### config.mk
export PLATFORM = asap7
export DESIGN_NAME = julia_render_sched
export DESIGN_NICKNAME = d
export VERILOG_FILES = /design/src/rtl/julia_pkg.sv /design/src/rtl/julia_btn_edge.sv /design/src/rtl/julia_render_sched.sv
export SDC_FILE = /design/constraint.sdc
export NUM_CORES = 1
export LEC_CHECK = 0
export ABC_CLOCK_PERIOD_IN_PS = 715
export BUFFER_PORTS_ARGS = -buffer_cell BUFx2_ASAP7_75t_R
export CAP_MARGIN = 20
export CORE_MARGIN = 1
export CORE_UTILIZATION = 64
export CORNER = TC
export CTS_CLUSTER_DIAMETER = 40
export CTS_CLUSTER_SIZE = 25
export DETAILED_ROUTE_END_ITERATION = 8
export PLACE_DENSITY = 0.92
export SLEW_MARGIN = 10
export SYNTH_ARGS = -nofsm -noshare
export SYNTH_HDL_FRONTEND = slang
export SYNTH_SLANG_ARGS = --single-unit
### constraint.sdc
# times in ps, capacitances in fF
create_clock -name clk -period 715 [get_ports clk]
set_input_delay 35.75 -clock clk [delete_from_list [all_inputs] [get_ports clk]]
set_output_delay 35.75 -clock clk [all_outputs]
set_load 2 [all_outputs]
### src/rtl/julia_pkg.sv
// Shared Q4.12 constants, state encoding and the c-update wrap helper for the
// Julia frame-render scheduler.
package julia_pkg;

  localparam int Q_W    = 16;
  localparam int FRAC_W = 12;

  localparam logic signed [15:0] X_MIN_DEF     = -16'sd8192;
  localparam logic signed [15:0] Y_MIN_DEF     = -16'sd4608;
  localparam logic signed [15:0] STEP_DEF      = 16'sd51;
  localparam logic signed [15:0] C_RE_INIT_DEF = -16'sd3277;
  localparam logic signed [15:0] C_IM_INIT_DEF = 16'sd639;
  localparam logic signed [15:0] C_STEP_DEF    = 16'sd41;
  localparam logic signed [16:0] C_LIMIT       = 17'sd8192;

  typedef enum logic [2:0] {
    ST_IDLE      = 3'd0,
    ST_ISSUE     = 3'd1,
    ST_WAIT_DONE = 3'd2,
    ST_WRITE     = 3'd3,
    ST_DONE      = 3'd4
  } state_t;

  // Adds step to a c component; anything above +C_LIMIT snaps to -C_LIMIT.
  function automatic logic signed [15:0] c_add_wrap(input logic signed [15:0] v,
                                                    input logic signed [15:0] step);
    logic signed [16:0] sum;
    logic signed [16:0] neg_lim;
    sum     = {v[15], v} + {step[15], step};
    neg_lim = -C_LIMIT;
    if (sum > C_LIMIT) return neg_lim[15:0];
    else               return sum[15:0];
  endfunction

endpackage

### src/rtl/julia_btn_edge.sv
// Per-bit two-flop synchronizer followed by a one-cycle rising-edge pulse.
module julia_btn_edge #(
  parameter int W = 3
) (
  input  logic         clk,
  input  logic         rst,
  input  logic [W-1:0] din,
  output logic [W-1:0] rise
);

  logic [W-1:0] sync1;
  logic [W-1:0] sync2;
  logic [W-1:0] prev;

  always_ff @(posedge clk or negedge rst) begin
    if (!rst) begin
      sync1 <= '0;
      sync2 <= '0;
      prev  <= '0;
    end else begin
      sync1 <= din;
      sync2 <= sync1;
      prev  <= sync2;
    end
  end

  assign rise = sync2 & ~prev;

endmodule

### src/rtl/julia_render_sched.sv
// Julia frame-render scheduler: walks the pixel grid, drives the iteration engine
// and writes counts to the frame buffer. Optional macro: JULIA_AUTO_ANIM_EN.
module julia_render_sched
  import julia_pkg::*;
#(
  parameter int                GRID_W    = 320,
  parameter int                GRID_H    = 180,
  parameter logic signed [15:0] X_MIN     = X_MIN_DEF,
  parameter logic signed [15:0] Y_MIN     = Y_MIN_DEF,
  parameter logic signed [15:0] STEP      = STEP_DEF,
  parameter logic signed [15:0] C_RE_INIT = C_RE_INIT_DEF,
  parameter logic signed [15:0] C_IM_INIT = C_IM_INIT_DEF,
  parameter logic signed [15:0] C_STEP    = C_STEP_DEF
) (
  input  logic               clk,
  input  logic               rst,
  input  logic               i_v_sync,
  input  logic [2:0]         i_btn,
  output logic               o_eng_start,
  output logic signed [15:0] o_eng_cx,
  output logic signed [15:0] o_eng_cy,
  output logic signed [15:0] o_eng_c_re,
  output logic signed [15:0] o_eng_c_im,
  input  logic               i_eng_done,
  input  logic [7:0]         i_eng_iter,
  output logic               o_wr_en,
  output logic [15:0]        o_wr_addr,
  output logic [7:0]         o_wr_data,
  output logic               o_busy,
  output logic               o_frame_done,
  output logic [15:0]        o_frame_cnt,
  output logic [2:0]         o_state
);

  localparam logic [15:0] COL_LAST = 16'(GRID_W - 1);
  localparam logic [15:0] ROW_LAST = 16'(GRID_H - 1);

  // Engine handshake: o_eng_start is a one-cycle launch; cx/cy/c stay stable
  // until i_eng_done, a one-cycle pulse qualifying i_eng_iter. done outside
  // WAIT_DONE is ignored; there is no back-pressure on either side.

  state_t state, state_n;

  logic               vs_q, vs_qq;
  logic               dirty, dirty_n;
  logic signed [15:0] pend_re, pend_re_n;
  logic signed [15:0] pend_im, pend_im_n;
  logic signed [15:0] frame_re, frame_im;
  logic signed [15:0] cx, cy;
  logic [15:0]        col, row, addr;
  logic [7:0]         wr_data;
  logic [15:0]        frame_cnt;
  logic [2:0]         btn_rise;
  logic               frame_go;
  logic               last_px;

  julia_btn_edge #(.W(3)) u_btn_edge (
    .clk  (clk),
    .rst  (rst),
    .din  (i_btn),
    .rise (btn_rise)
  );

  assign frame_go = (state == ST_IDLE) && vs_q && !vs_qq && dirty;
  assign last_px  = (row == ROW_LAST) && (col == COL_LAST);

  always_ff @(posedge clk or negedge rst) begin
    if (!rst) state <= ST_IDLE;
    else      state <= state_n;
  end

  always_comb begin
    state_n = state;
    case (state)
      ST_IDLE:      if (frame_go) state_n = ST_ISSUE;
      ST_ISSUE:     state_n = ST_WAIT_DONE;
      ST_WAIT_DONE: if (i_eng_done) state_n = ST_WRITE;
      ST_WRITE:     state_n = last_px ? ST_DONE : ST_ISSUE;
      ST_DONE:      state_n = ST_IDLE;
      default:      state_n = ST_IDLE;
    endcase
  end

  // Pending c follows the buttons at any time; the frame copy only moves at frame start.
  always_comb begin
    pend_re_n = pend_re;
    pend_im_n = pend_im;
    dirty_n   = dirty;
    if (frame_go) dirty_n = 1'b0;
    if (btn_rise[2]) begin
      pend_re_n = C_RE_INIT;
      pend_im_n = C_IM_INIT;
    end else begin
      if (btn_rise[0]) pend_re_n = c_add_wrap(pend_re, C_STEP);
      if (btn_rise[1]) pend_im_n = c_add_wrap(pend_im, C_STEP);
    end
`ifdef JULIA_AUTO_ANIM_EN
    if (state == ST_DONE) begin
      if (!btn_rise[2]) pend_im_n = c_add_wrap(pend_im_n, C_STEP);
      dirty_n = 1'b1;
    end
`endif
    if (|btn_rise) dirty_n = 1'b1;
  end

  always_ff @(posedge clk or negedge rst) begin
    if (!rst) begin
      vs_q      <= 1'b0;
      vs_qq     <= 1'b0;
      dirty     <= 1'b1;
      pend_re   <= C_RE_INIT;
      pend_im   <= C_IM_INIT;
      frame_re  <= C_RE_INIT;
      frame_im  <= C_IM_INIT;
      cx        <= '0;
      cy        <= '0;
      col       <= '0;
      row       <= '0;
      addr      <= '0;
      wr_data   <= '0;
      frame_cnt <= '0;
    end else begin
      vs_q    <= i_v_sync;
      vs_qq   <= vs_q;
      dirty   <= dirty_n;
      pend_re <= pend_re_n;
      pend_im <= pend_im_n;
      case (state)
        ST_IDLE: begin
          if (frame_go) begin
            frame_re <= pend_re;
            frame_im <= pend_im;
            col      <= '0;
            row      <= '0;
            addr     <= '0;
            cx       <= X_MIN;
            cy       <= Y_MIN;
          end
        end
        ST_WAIT_DONE: if (i_eng_done) wr_data <= i_eng_iter;
        ST_WRITE: begin
          addr <= addr + 16'd1;
          if (col == COL_LAST) begin
            col <= '0;
            cx  <= X_MIN;
            row <= row + 16'd1;
            cy  <= cy + STEP;
          end else begin
            col <= col + 16'd1;
            cx  <= cx + STEP;
          end
        end
        ST_DONE: frame_cnt <= frame_cnt + 16'd1;
        default: ;
      endcase
    end
  end

  assign o_eng_start  = (state == ST_ISSUE);
  assign o_wr_en      = (state == ST_WRITE);
  assign o_frame_done = (state == ST_DONE);
  assign o_busy       = (state == ST_ISSUE) || (state == ST_WAIT_DONE) || (state == ST_WRITE);
  assign o_eng_cx     = cx;
  assign o_eng_cy     = cy;
  assign o_eng_c_re   = frame_re;
  assign o_eng_c_im   = frame_im;
  assign o_wr_addr    = addr;
  assign o_wr_data    = wr_data;
  assign o_frame_cnt  = frame_cnt;
  assign o_state      = state;

endmodule

==> out/results.ini, run 1 <==
[outcome]
outcome=finished, final reports clean

[synthesis]
ys_types=39
avgSynthCellArea_um2=0.142
netlist_instances=977
synth_flop_cell=DFFASRHQNx1
ys_ff_latch=183
ys_warn_count=1
syn_area_um2=139
seq_area_frac_synth=0.500
synth_async_sr_flop_share=1.00

[sta]
min_period_over_period=0.702
hold_viol=0
rsz0062_at_grt=no
max_freq_mhz=1990
setup_viol=0
post-route-min-period_ps=502
finClkSkew_ps=7.33
drv_slew=0
slew-limit-headroom=0.184
worst_pin_slew_ps=261
tns_ps=0

[global_route]
grt_usage=0.113
grt_max_degree=94
gr-total-overflow=0
grt_pass1_vias=9215
grt_pass1_wl_mm=4.24

[worst_setup_path]
r2r_cells=9
cp_top_family=simple AND/OR/NAND/NOR gates
cp_data_arrival_time_ps=567
crit_path_max_fanout=21
required_ps=780
setup.worst_path.start_class=flop
critPathMostFrequentCell=OR3x1
path_depth=9
worstSetupPathType=reg2reg
worstPathCellList=INVx2, OR3x1, INVx1, BUFx3, AND3x1, NOR2x1, OR3x1, XNOR2x2, AND2x2
critPathMaxStageDelay_ps=87
crit_slowest_cell=DFFASRHQNx1
endpoint_kind=flop
crit_buf_inv=3

[clock_tree]
numCtsBuffers=17
clkTransAtPathRegs_ps=17
htreeDepth=4
root_buffer=BUFx4
cts_tree=built
clkLatencyLatePin_ps=87
clock_path_buffers=2
numClockSinks=183

[route]
drt_pass1_iterations=4
drc=0
vias=9853
vias_per_cell=6.95
ant_nets=0
wirelength_mm=2.59
wl_m4_um=256
routedWlPerCell_um=1.83
route.m3.wl_mm=1.43
drt_iter0_markers=305
wl_m2_um=838

[finish]
area_growth_pct=18.2
drive_above_1_share=0.285
final_cell_area_um2=164
final_cells=1418
final_cell_mix=DFFASRHQNx1, TIEHIx1, INVx1
nNetsFinal=1312
antennaDiodeCount=0
finish.utilization=0.766

[floorplanning]
dieArea_um2=280
die_h_um=16.7
pin_count=126
core_um2=214
rows=54
start_util=0.648
dieWidth_um=16.7

[power_and_ir_drop]
internal_power_w=0.000655
switchingPower_w=0.000397
combPwrFrac=0.380
pwr-share-seq=0.387
powerDensity_nw_per_um2=6410
switching_share=0.377
clkPwrFrac=0.233
irDropWorstVdd_mv=2.34
leakage_nw=118

[placement]
post-dp-hpwl_mm=1.83
place_congestion=0.572
place_area_um2=156
port_buffers=125
dpl.cell_count=1350

[worst_hold_path]
holdCritPathClass=in2async

[job]
maxCapViolations=0

==> per-layer routing <==
metal	up-vias	share of wire	global-route usage
M6	0	0	0
M2	5377	0.32	0.242
M5	0	0.027	0.0256
M4	107	0.099	0.0275
M7	-	0	0
M1	3701	-	-
M3	668	0.55	0.255
==> metrics by stage <==
step / power [W] / setup slack [ps] / hold WS [ps]
2_1_floorplan: 0.000719 / 337 / 9.08
4_1_cts: 0.00105 / 216 / 0.431
3_5_place_dp: 0.000807 / 218 / 41.2
6_report: 0.00105 / 213 / 1.24
5_1_grt: 0.00108 / 192 / 0.0779
3_3_place_gp: 0.000800 / 228 / 41.2
==> Yosys cell counts (2+ instances only) <==
master         n  area, µm²
OR3x1         52       4.55
XOR2x2         8       1.28
AND3x1        40       3.50
OR2x2         14       1.22
AND2x2        46       4.02
NAND2x1       66       5.77
OR5x1          9       1.05
AO32x1         4      0.467
AOI22x1        2      0.292
DFFASRHQNx1  183       69.4
BUFx2         41       2.99
BUFx3          4      0.350
AO21x1        73       6.39
OAI21x1       30       3.50
AO221x1       12       1.75
AOI21x1       10       1.17
AND4x1        12       1.22
NOR2x1        37       3.24
XNOR2x2       21       3.37
AND5x1         8      0.933
AOI211x1       2      0.350
OR4x1         34       3.47
AO22x1         3      0.394
INVx1        170       7.44
OA211x2       17       1.98
XNOR2x1        2      0.350
OA21x2        63       6.43
NAND3x1        3      0.481
==> power groups by stage <==
stage | Combinational, W | Sequential [W] | Clock (W)
6_report | 0.000400 | 0.000407 | 0.000245
5_1_grt | 0.000418 | 0.000412 | 0.000254
2_1_floorplan | 0.000328 | 0.000391 | 0
3_5_place_dp | 0.000394 | 0.000413 | 0
4_1_cts | 0.000399 | 0.000407 | 0.000246
3_3_place_gp | 0.000389 | 0.000411 | 0
==> state kept, by name (all words and copies together) (netlist names), 3 cells and up <==
| name | cells |
|---|---|
| o_frame_cnt | 16 |
| pend_im | 16 |
| o_state | 3 |
| u_btn_edge.prev | 3 |
| u_btn_edge.sync1 | 3 |
| o_wr_data | 8 |
| u_btn_edge.sync2 | 3 |
| row | 16 |
| o_eng_cy | 16 |
| o_wr_addr | 16 |
| col | 16 |
| o_eng_c_im | 16 |
| o_eng_cx | 16 |
| o_eng_c_re | 16 |
| pend_re | 16 |
==> path summary, 6_finish.rpt <==
| kind | from | to | slack [ps] |
|---|---|---|---|
| max | o_state[2] | o_eng_cy[7] | 213 |
| min | rst | o_eng_cx[5] | 1 |
| max reg2reg | o_state[2] | o_eng_cy[7] | 213 |
| min reg2reg | u_btn_edge.sync1[2] | u_btn_edge.sync2[2] | 47 |
| max in group asynchronous | rst | pend_re[15] | 498 |
| min in group clk | i_eng_iter[1] | o_wr_data[1] | 4 |
==> logic make-up after synthesis <==
| family | after synthesis | synth area share |
|---|---|---|
| other cells | 1 | 0.000315 |
| buf+inv | 217 | 0.0791 |
| flops | 183 | 0.500 |
| compound gates | 221 | 0.170 |
| xor+xnor | 31 | 0.0360 |
| simple gates | 324 | 0.215 |
==> layout make-up <==
cell class                 instances  area, µm²
tie                              183       8.00
inverter                         171       7.49
clock inverter                    10       1.27
fill                            1008       50.1
sequential                       183       69.4
timing repair buffer             165       12.2
tap                              108       3.15
multi-input combinational        576       58.5
clock buffer                      22       4.10
==> tightest hold or removal path: stages <==
cell and delay [ps]:
BUFx2 13, BUFx2 16, BUFx5 53
==> timing repair <==
action / 4_1_cts / 5_1_grt
hold buffers: 34 / 2
endpoints found under the hold margin: 76 / 2
gates resized for setup: 0 / 0
setup buffers: 0 / 0
Power figures use the tool's default switching activity.
==> run 2, diff against run 1 <==
Settings changed: ABC_CLOCK_PERIOD_IN_PS 715 to 490, CORE_UTILIZATION 64 to 59, PLACE_DENSITY 0.92 to 0.86.
Clock period 715 ps to 490 ps, I/O delays scaled along.
==> run 2 against run 1 <==
Effect of this change: fmax rose by 12%; sequential cell count unchanged; wire length grew 0.73%; sequential share of layout area down 0.27 points; hold slack gained 2.9 ps; global-route usage decreased by 0.72 points; count of clock-buffer cells in the layout is 1 lower; first-iteration DRC count increased by 2.6%; non-clock buffer count increased by 12; design area rose by 0.65%; final cell count increased by 1.1%; utilization shrank 5.1 points; largest power group unchanged.
==> out/results.ini, run 2 (synthesis results as in run 1) <==
[sta]
slew-limit-headroom=0.255
drv_slew=0
worst_pin_slew_ps=238
setup_viol=0
finClkSkew_ps=6.52
max_freq_mhz=2240
min_period_over_period=0.913
tns_ps=0
rsz0062_at_grt=no
post-route-min-period_ps=447
fin_ws_ps=42.6
hold_viol=0

[worst_hold_path]
min-delay-start=i_btn[2]
min_path_cells=5
holdCritPathClass=in2reg
worstHoldEndpoint=u_btn_edge.sync1[2]

[floorplanning]
pin_count=126
dieArea_um2=301
die_h_um=17.3
dieWidth_um=17.3
rows=56
core_um2=231
start_util=0.601

[clock_tree]
htreeDepth=4
cts_resized=0
cts_tree=built
numClockSinks=183
root_buffer=BUFx4
clock_path_buffers=2
clkTransAtPathRegs_ps=20
numCtsBuffers=17
cts_setup_buffers=0
clkLatencyLatePin_ps=87
cts_hold_buffers=43

[finish]
drive_above_1_share=0.291
antennaDiodeCount=0
area_growth_pct=18.9
seq_area_um2=69.4
multi_input_area_um2=58.5
final_cells=1434
final_cell_mix=DFFASRHQNx1, TIEHIx1, INVx1
num-fill-cells=1188
nNetsFinal=1324

[job]
maxCapViolations=0

[worst_setup_path]
r2r_end=o_eng_cy[7]
endpoint_kind=flop
worstSetupPathType=reg2reg
required_ps=555
r2r_cells=8
cp_data_arrival_time_ps=513
reg2reg_slack_ps=43
crit_path_max_fanout=21
setup.worst_path.start_class=flop
timing.rr.start=o_state[2]

[global_route]
gr-total-overflow=0
grt_usage=0.106
grt_max_degree=68
grt_pass1_vias=9199
grt_pass1_wl_mm=4.25

[placement]
post-dp-hpwl_mm=1.83
dpl.cell_count=1359
pre_cts_ws_ps=51.8
port_buffers=125
place_congestion=0.583

[power_and_ir_drop]
irDropWorstVdd_mv=4.03
leakage_nw=119
powerDensity_nw_per_um2=9310

[route]
wirelength_mm=2.61
ant_nets=0
drt_iter0_markers=313
routedWlPerCell_um=1.82
vias=9911
drc=0
drt_pass1_iterations=4
vias_per_cell=6.91

[outcome]
outcome=finished, final reports clean

==> run 2: report_power, final <==
part | switching (W) | leakage [nW] | total (W) | internal [W]
registers | 0.0000979 | 30.4 | 0.000594 | 0.000496
clock network | 0.000173 | 7.16 | 0.000351 | 0.000178
logic | 0.000309 | 81.6 | 0.000593 | 0.000284
==> run 2: final cells by class <==
| type | count | area share |
|---|---|---|
| inverters | 171 | 0.0454 |
| multi-input cells | 576 | 0.354 |
| repair buffers | 177 | 0.0792 |
| clock buffers | 21 | 0.0240 |
| flip-flops and latches | 183 | 0.420 |
| clock inverters | 11 | 0.00918 |
| tie cells | 183 | 0.0485 |
| well taps | 112 | 0.0198 |
==> run 2: worst max-delay path, cell delays in order, from the launching register on <==
cell and delay, ps:
DFFASRHQNx1 87, INVx2 24, OR3x1 35, INVx1 45, AND3x1 47, NOR2x1 75
OR3x1 58, XNOR2x2 33, AND2x2 20
==> run 2: how the worst max path moves through the flow <==
stage | from | slack (ps) | cells past startpoint | end
CTS | o_state[2] | 50 | 8 | o_eng_cy[15]
floorplan | col[0] | 112 | 8 | col[15]
global placement | o_state[2] | 59 | 8 | o_eng_cy[15]
finish | o_state[2] | 43 | 8 | o_eng_cy[7]
global route | o_state[2] | 29 | 8 | o_eng_cy[7]
detailed placement | o_state[2] | 52 | 8 | o_eng_cy[15]
==> run 2: metal layers <==
metal,global-route usage,up-vias,wire length (µm)
M1,-,3724,-
M2,0.236,5455,881
M3,0.230,631,1400
M4,0.0272,101,256
M5,0.0236,0,73
M6,0,0,0
M7,0,-,0
==> run 2: metrics by stage <==
stage                     power, W   util  hold WS (ps)  area [µm²]
after global routing       0.00159  0.715         0.922         165
after floorplan            0.00105      -         -2.17         147
after global placement     0.00117  0.677          29.9         157
after detailed placement   0.00118  0.677          30.0         157
final                      0.00154  0.715          4.17         165
after CTS                  0.00154  0.715          1.80         165
==> run 3, diff against run 2 <==
Settings changed: ABC_AREA from default to 1, CORE_UTILIZATION 59 to 60, PLACE_DENSITY 0.86 to 0.87.
==> run 3 against run 2 <==
Effect of this change: clock skew fell by 0.29 ps; largest power group is now combinational logic; largest cell class unchanged; highest routed layer unchanged; hold slack improved by 2.2 ps; combinational power up 14%; synthesized cell count is 13% higher.
==> out/results.ini, run 3 <==
[finish]
layout_commonest_cell=INVx1
num-fill-cells=1266
final_cell_mix=INVx1, DFFASRHQNx1, TIEHIx1
area_growth_pct=19.6
nNetsFinal=1479
drive_above_1_share=0.233
final_cells=1593
antennaDiodeCount=0

[clock_tree]
numCtsBuffers=17
clock_path_buffers=2
clkLatencyLatePin_ps=86
clkTransAtPathRegs_ps=18
cts_resized=0
cts_tree=built
root_buffer=BUFx4
numClockSinks=183
htreeDepth=4

[sta]
rsz0062_at_grt=no
finClkSkew_ps=6.23
min_period_over_period=0.863
hold_viol=0
fin_hold_ws_ps=6.40
worst_pin_slew_ps=251
tns_ps=0
setup_viol=0
drv_slew=0
max_freq_mhz=2370
slew-limit-headroom=0.217
post-route-min-period_ps=423

[outcome]
outcome=finished, final reports clean

[worst_setup_path]
critPathMaxStageDelay_ps=72
setup.worst_path.start_class=flop
worstSetupPathType=reg2reg
crit_path_max_fanout=31
cp_data_arrival_time_ps=487
worstPathCellList=OR3x1, OR3x1, NOR2x2, AND3x1, NOR2x1, NOR2x1, BUFx6f, NAND2x1, XOR2x2, NOR2x1
crit_buf_inv=1
cp_top_family=simple AND/OR/NAND/NOR gates
required_ps=554
crit_slowest_cell=DFFASRHQNx1
endpoint_kind=flop
critPathMostFrequentCell=NOR2x1

[route]
drt_iter0_markers=137
drt_pass1_iterations=4
ant_nets=0
routedWlPerCell_um=1.80
vias_per_cell=6.75
vias=10760
wirelength_mm=2.86
drc=0

[synthesis]
synthTopCellsByArea=DFFASRHQNx1, INVx1, AO21x1, NAND2x1, NOR2x1
ys_types=35
ys_ff_latch=183
avgSynthCellArea_um2=0.135
synth.top_cell.area_share=0.465
ys_warn_count=1
syn_area_um2=149
synth_common_cells=INVx1, DFFASRHQNx1, AO21x1
post-synth-top-area-cell=DFFASRHQNx1
seq_area_frac_synth=0.465
netlist_instances=1103
synth_async_sr_flop_share=1.00
synth_most_common_cell=INVx1
synth_flop_cell=DFFASRHQNx1

[power_and_ir_drop]
pwr-share-seq=0.339
leakage_nw=127
irDropWorstVdd_mv=5.05
internal_power_w=0.000919
powerDensity_nw_per_um2=8710
clkPwrFrac=0.228
switchingPower_w=0.000635
combPwrFrac=0.434
switching_share=0.409

[placement]
dpl.cell_count=1508
port_buffers=125
place_congestion=0.569
post-dp-hpwl_mm=2.07

[floorplanning]
dieArea_um2=316
core_um2=246
rows=58
pin_count=126
start_util=0.606
die_h_um=17.8
dieWidth_um=17.8

[global_route]
grt_usage=0.111
grt_pass1_vias=10052
gr-total-overflow=0
grt_pass1_wl_mm=4.75
grt_max_degree=68

[worst_hold_path]
holdCritPathClass=in2reg

[job]
maxCapViolations=0

## run 3: cell count changes after synthesis, sizes merged, moves of 26 or more
| cell | before | now |
|---|---|---|
| AND3 | 40 | 70 |
| AO21 | 74 | 101 |
| INV | 171 | 221 |
| NAND2 | 67 | 99 |
| NOR2 | 37 | 103 |
| OA21 | 63 | 26 |
| OR3 | 52 | 26 |
| OR4 | 35 | 4 |
| XOR2 | 8 | 35 |
## run 3: through the flow
| step | utilization | setup WS, ps | power (W) | instance area [µm²] |
|---|---|---|---|---|
| after detailed placement | 0.685 | 74.5 | 0.00118 | 169 |
| final | 0.725 | 67.3 | 0.00155 | 178 |
| after floorplan | - | 121 | 0.00104 | 157 |
| after CTS | 0.725 | 73.5 | 0.00155 | 178 |
| after global routing | 0.725 | 55.6 | 0.00161 | 178 |
| after global placement | 0.685 | 80.2 | 0.00117 | 169 |
## run 3: final cells by class
cell class / count / area (µm²) / share of cell area
Sequential cell: 183 / 69.4 / 0.389
Tie cell: 183 / 8.00 / 0.0449
Tap cell: 116 / 3.38 / 0.0190
Clock buffer: 22 / 4.07 / 0.0228
Timing Repair Buffer: 192 / 14.4 / 0.0805
Inverter: 221 / 9.67 / 0.0542
Clock inverter: 10 / 1.84 / 0.0103
Multi-Input combinational cell: 666 / 67.7 / 0.379
## run 3: logic make-up after synthesis
logic type / Yosys count / share of synthesized area
simple gates: 374 / 0.231
flops: 183 / 0.465
other cells: 1 / 0.000293
buf+inv: 253 / 0.0809
xor+xnor: 35 / 0.0376
compound gates: 257 / 0.185
## run 3: worst reg2reg max path, stage by stage, from the launching register on
cell and delay (ps):
DFFASRHQNx1 72, OR3x1 42, OR3x1 44, NOR2x2 23, AND3x1 39, NOR2x1 42
NOR2x1 26, BUFx6f 37, NAND2x1 35, XOR2x2 33, NOR2x1 10
## run 3: worst paths after layout
kind,slack (ps),depth (start not counted),endpoint,from
setup / recovery,67,10,o_eng_cy[4],col[0]
hold / removal,6,5,u_btn_edge.sync1[0],i_btn[0]
setup reg to reg,67,10,o_eng_cy[4],col[0]
hold reg to reg,46,1,u_btn_edge.sync2[0],u_btn_edge.sync1[0]
max in group asynchronous,321,5,o_eng_c_re[8],rst
min in group asynchronous,24,4,o_eng_c_im[7],rst
## run 3: power by group through the flow
stage | combinational, W | clock, W | sequential, W
floorplan | 0.000512 | 0 | 0.000526
global placement | 0.000642 | 0 | 0.000532
detailed placement | 0.000650 | 0 | 0.000534
CTS | 0.000672 | 0.000356 | 0.000526
global route | 0.000706 | 0.000369 | 0.000530
finish | 0.000674 | 0.000354 | 0.000526
## run 3: layer usage
metal,vias up,global-route usage,wire length [µm],part of all wire
M1,4069,-,-,-
M2,5840,0.258,982,0.34
M3,751,0.235,1480,0.52
M4,100,0.0251,316,0.11
M5,0,0.0266,83,0.029
M6,0,0,0,0
M7,-,0,0,0
## run 3: repair_timing
action | CTS | global route
hold endpoints to repair | 68 | 0
setup buffers | 0 | 0
hold buffers | 53 | 0
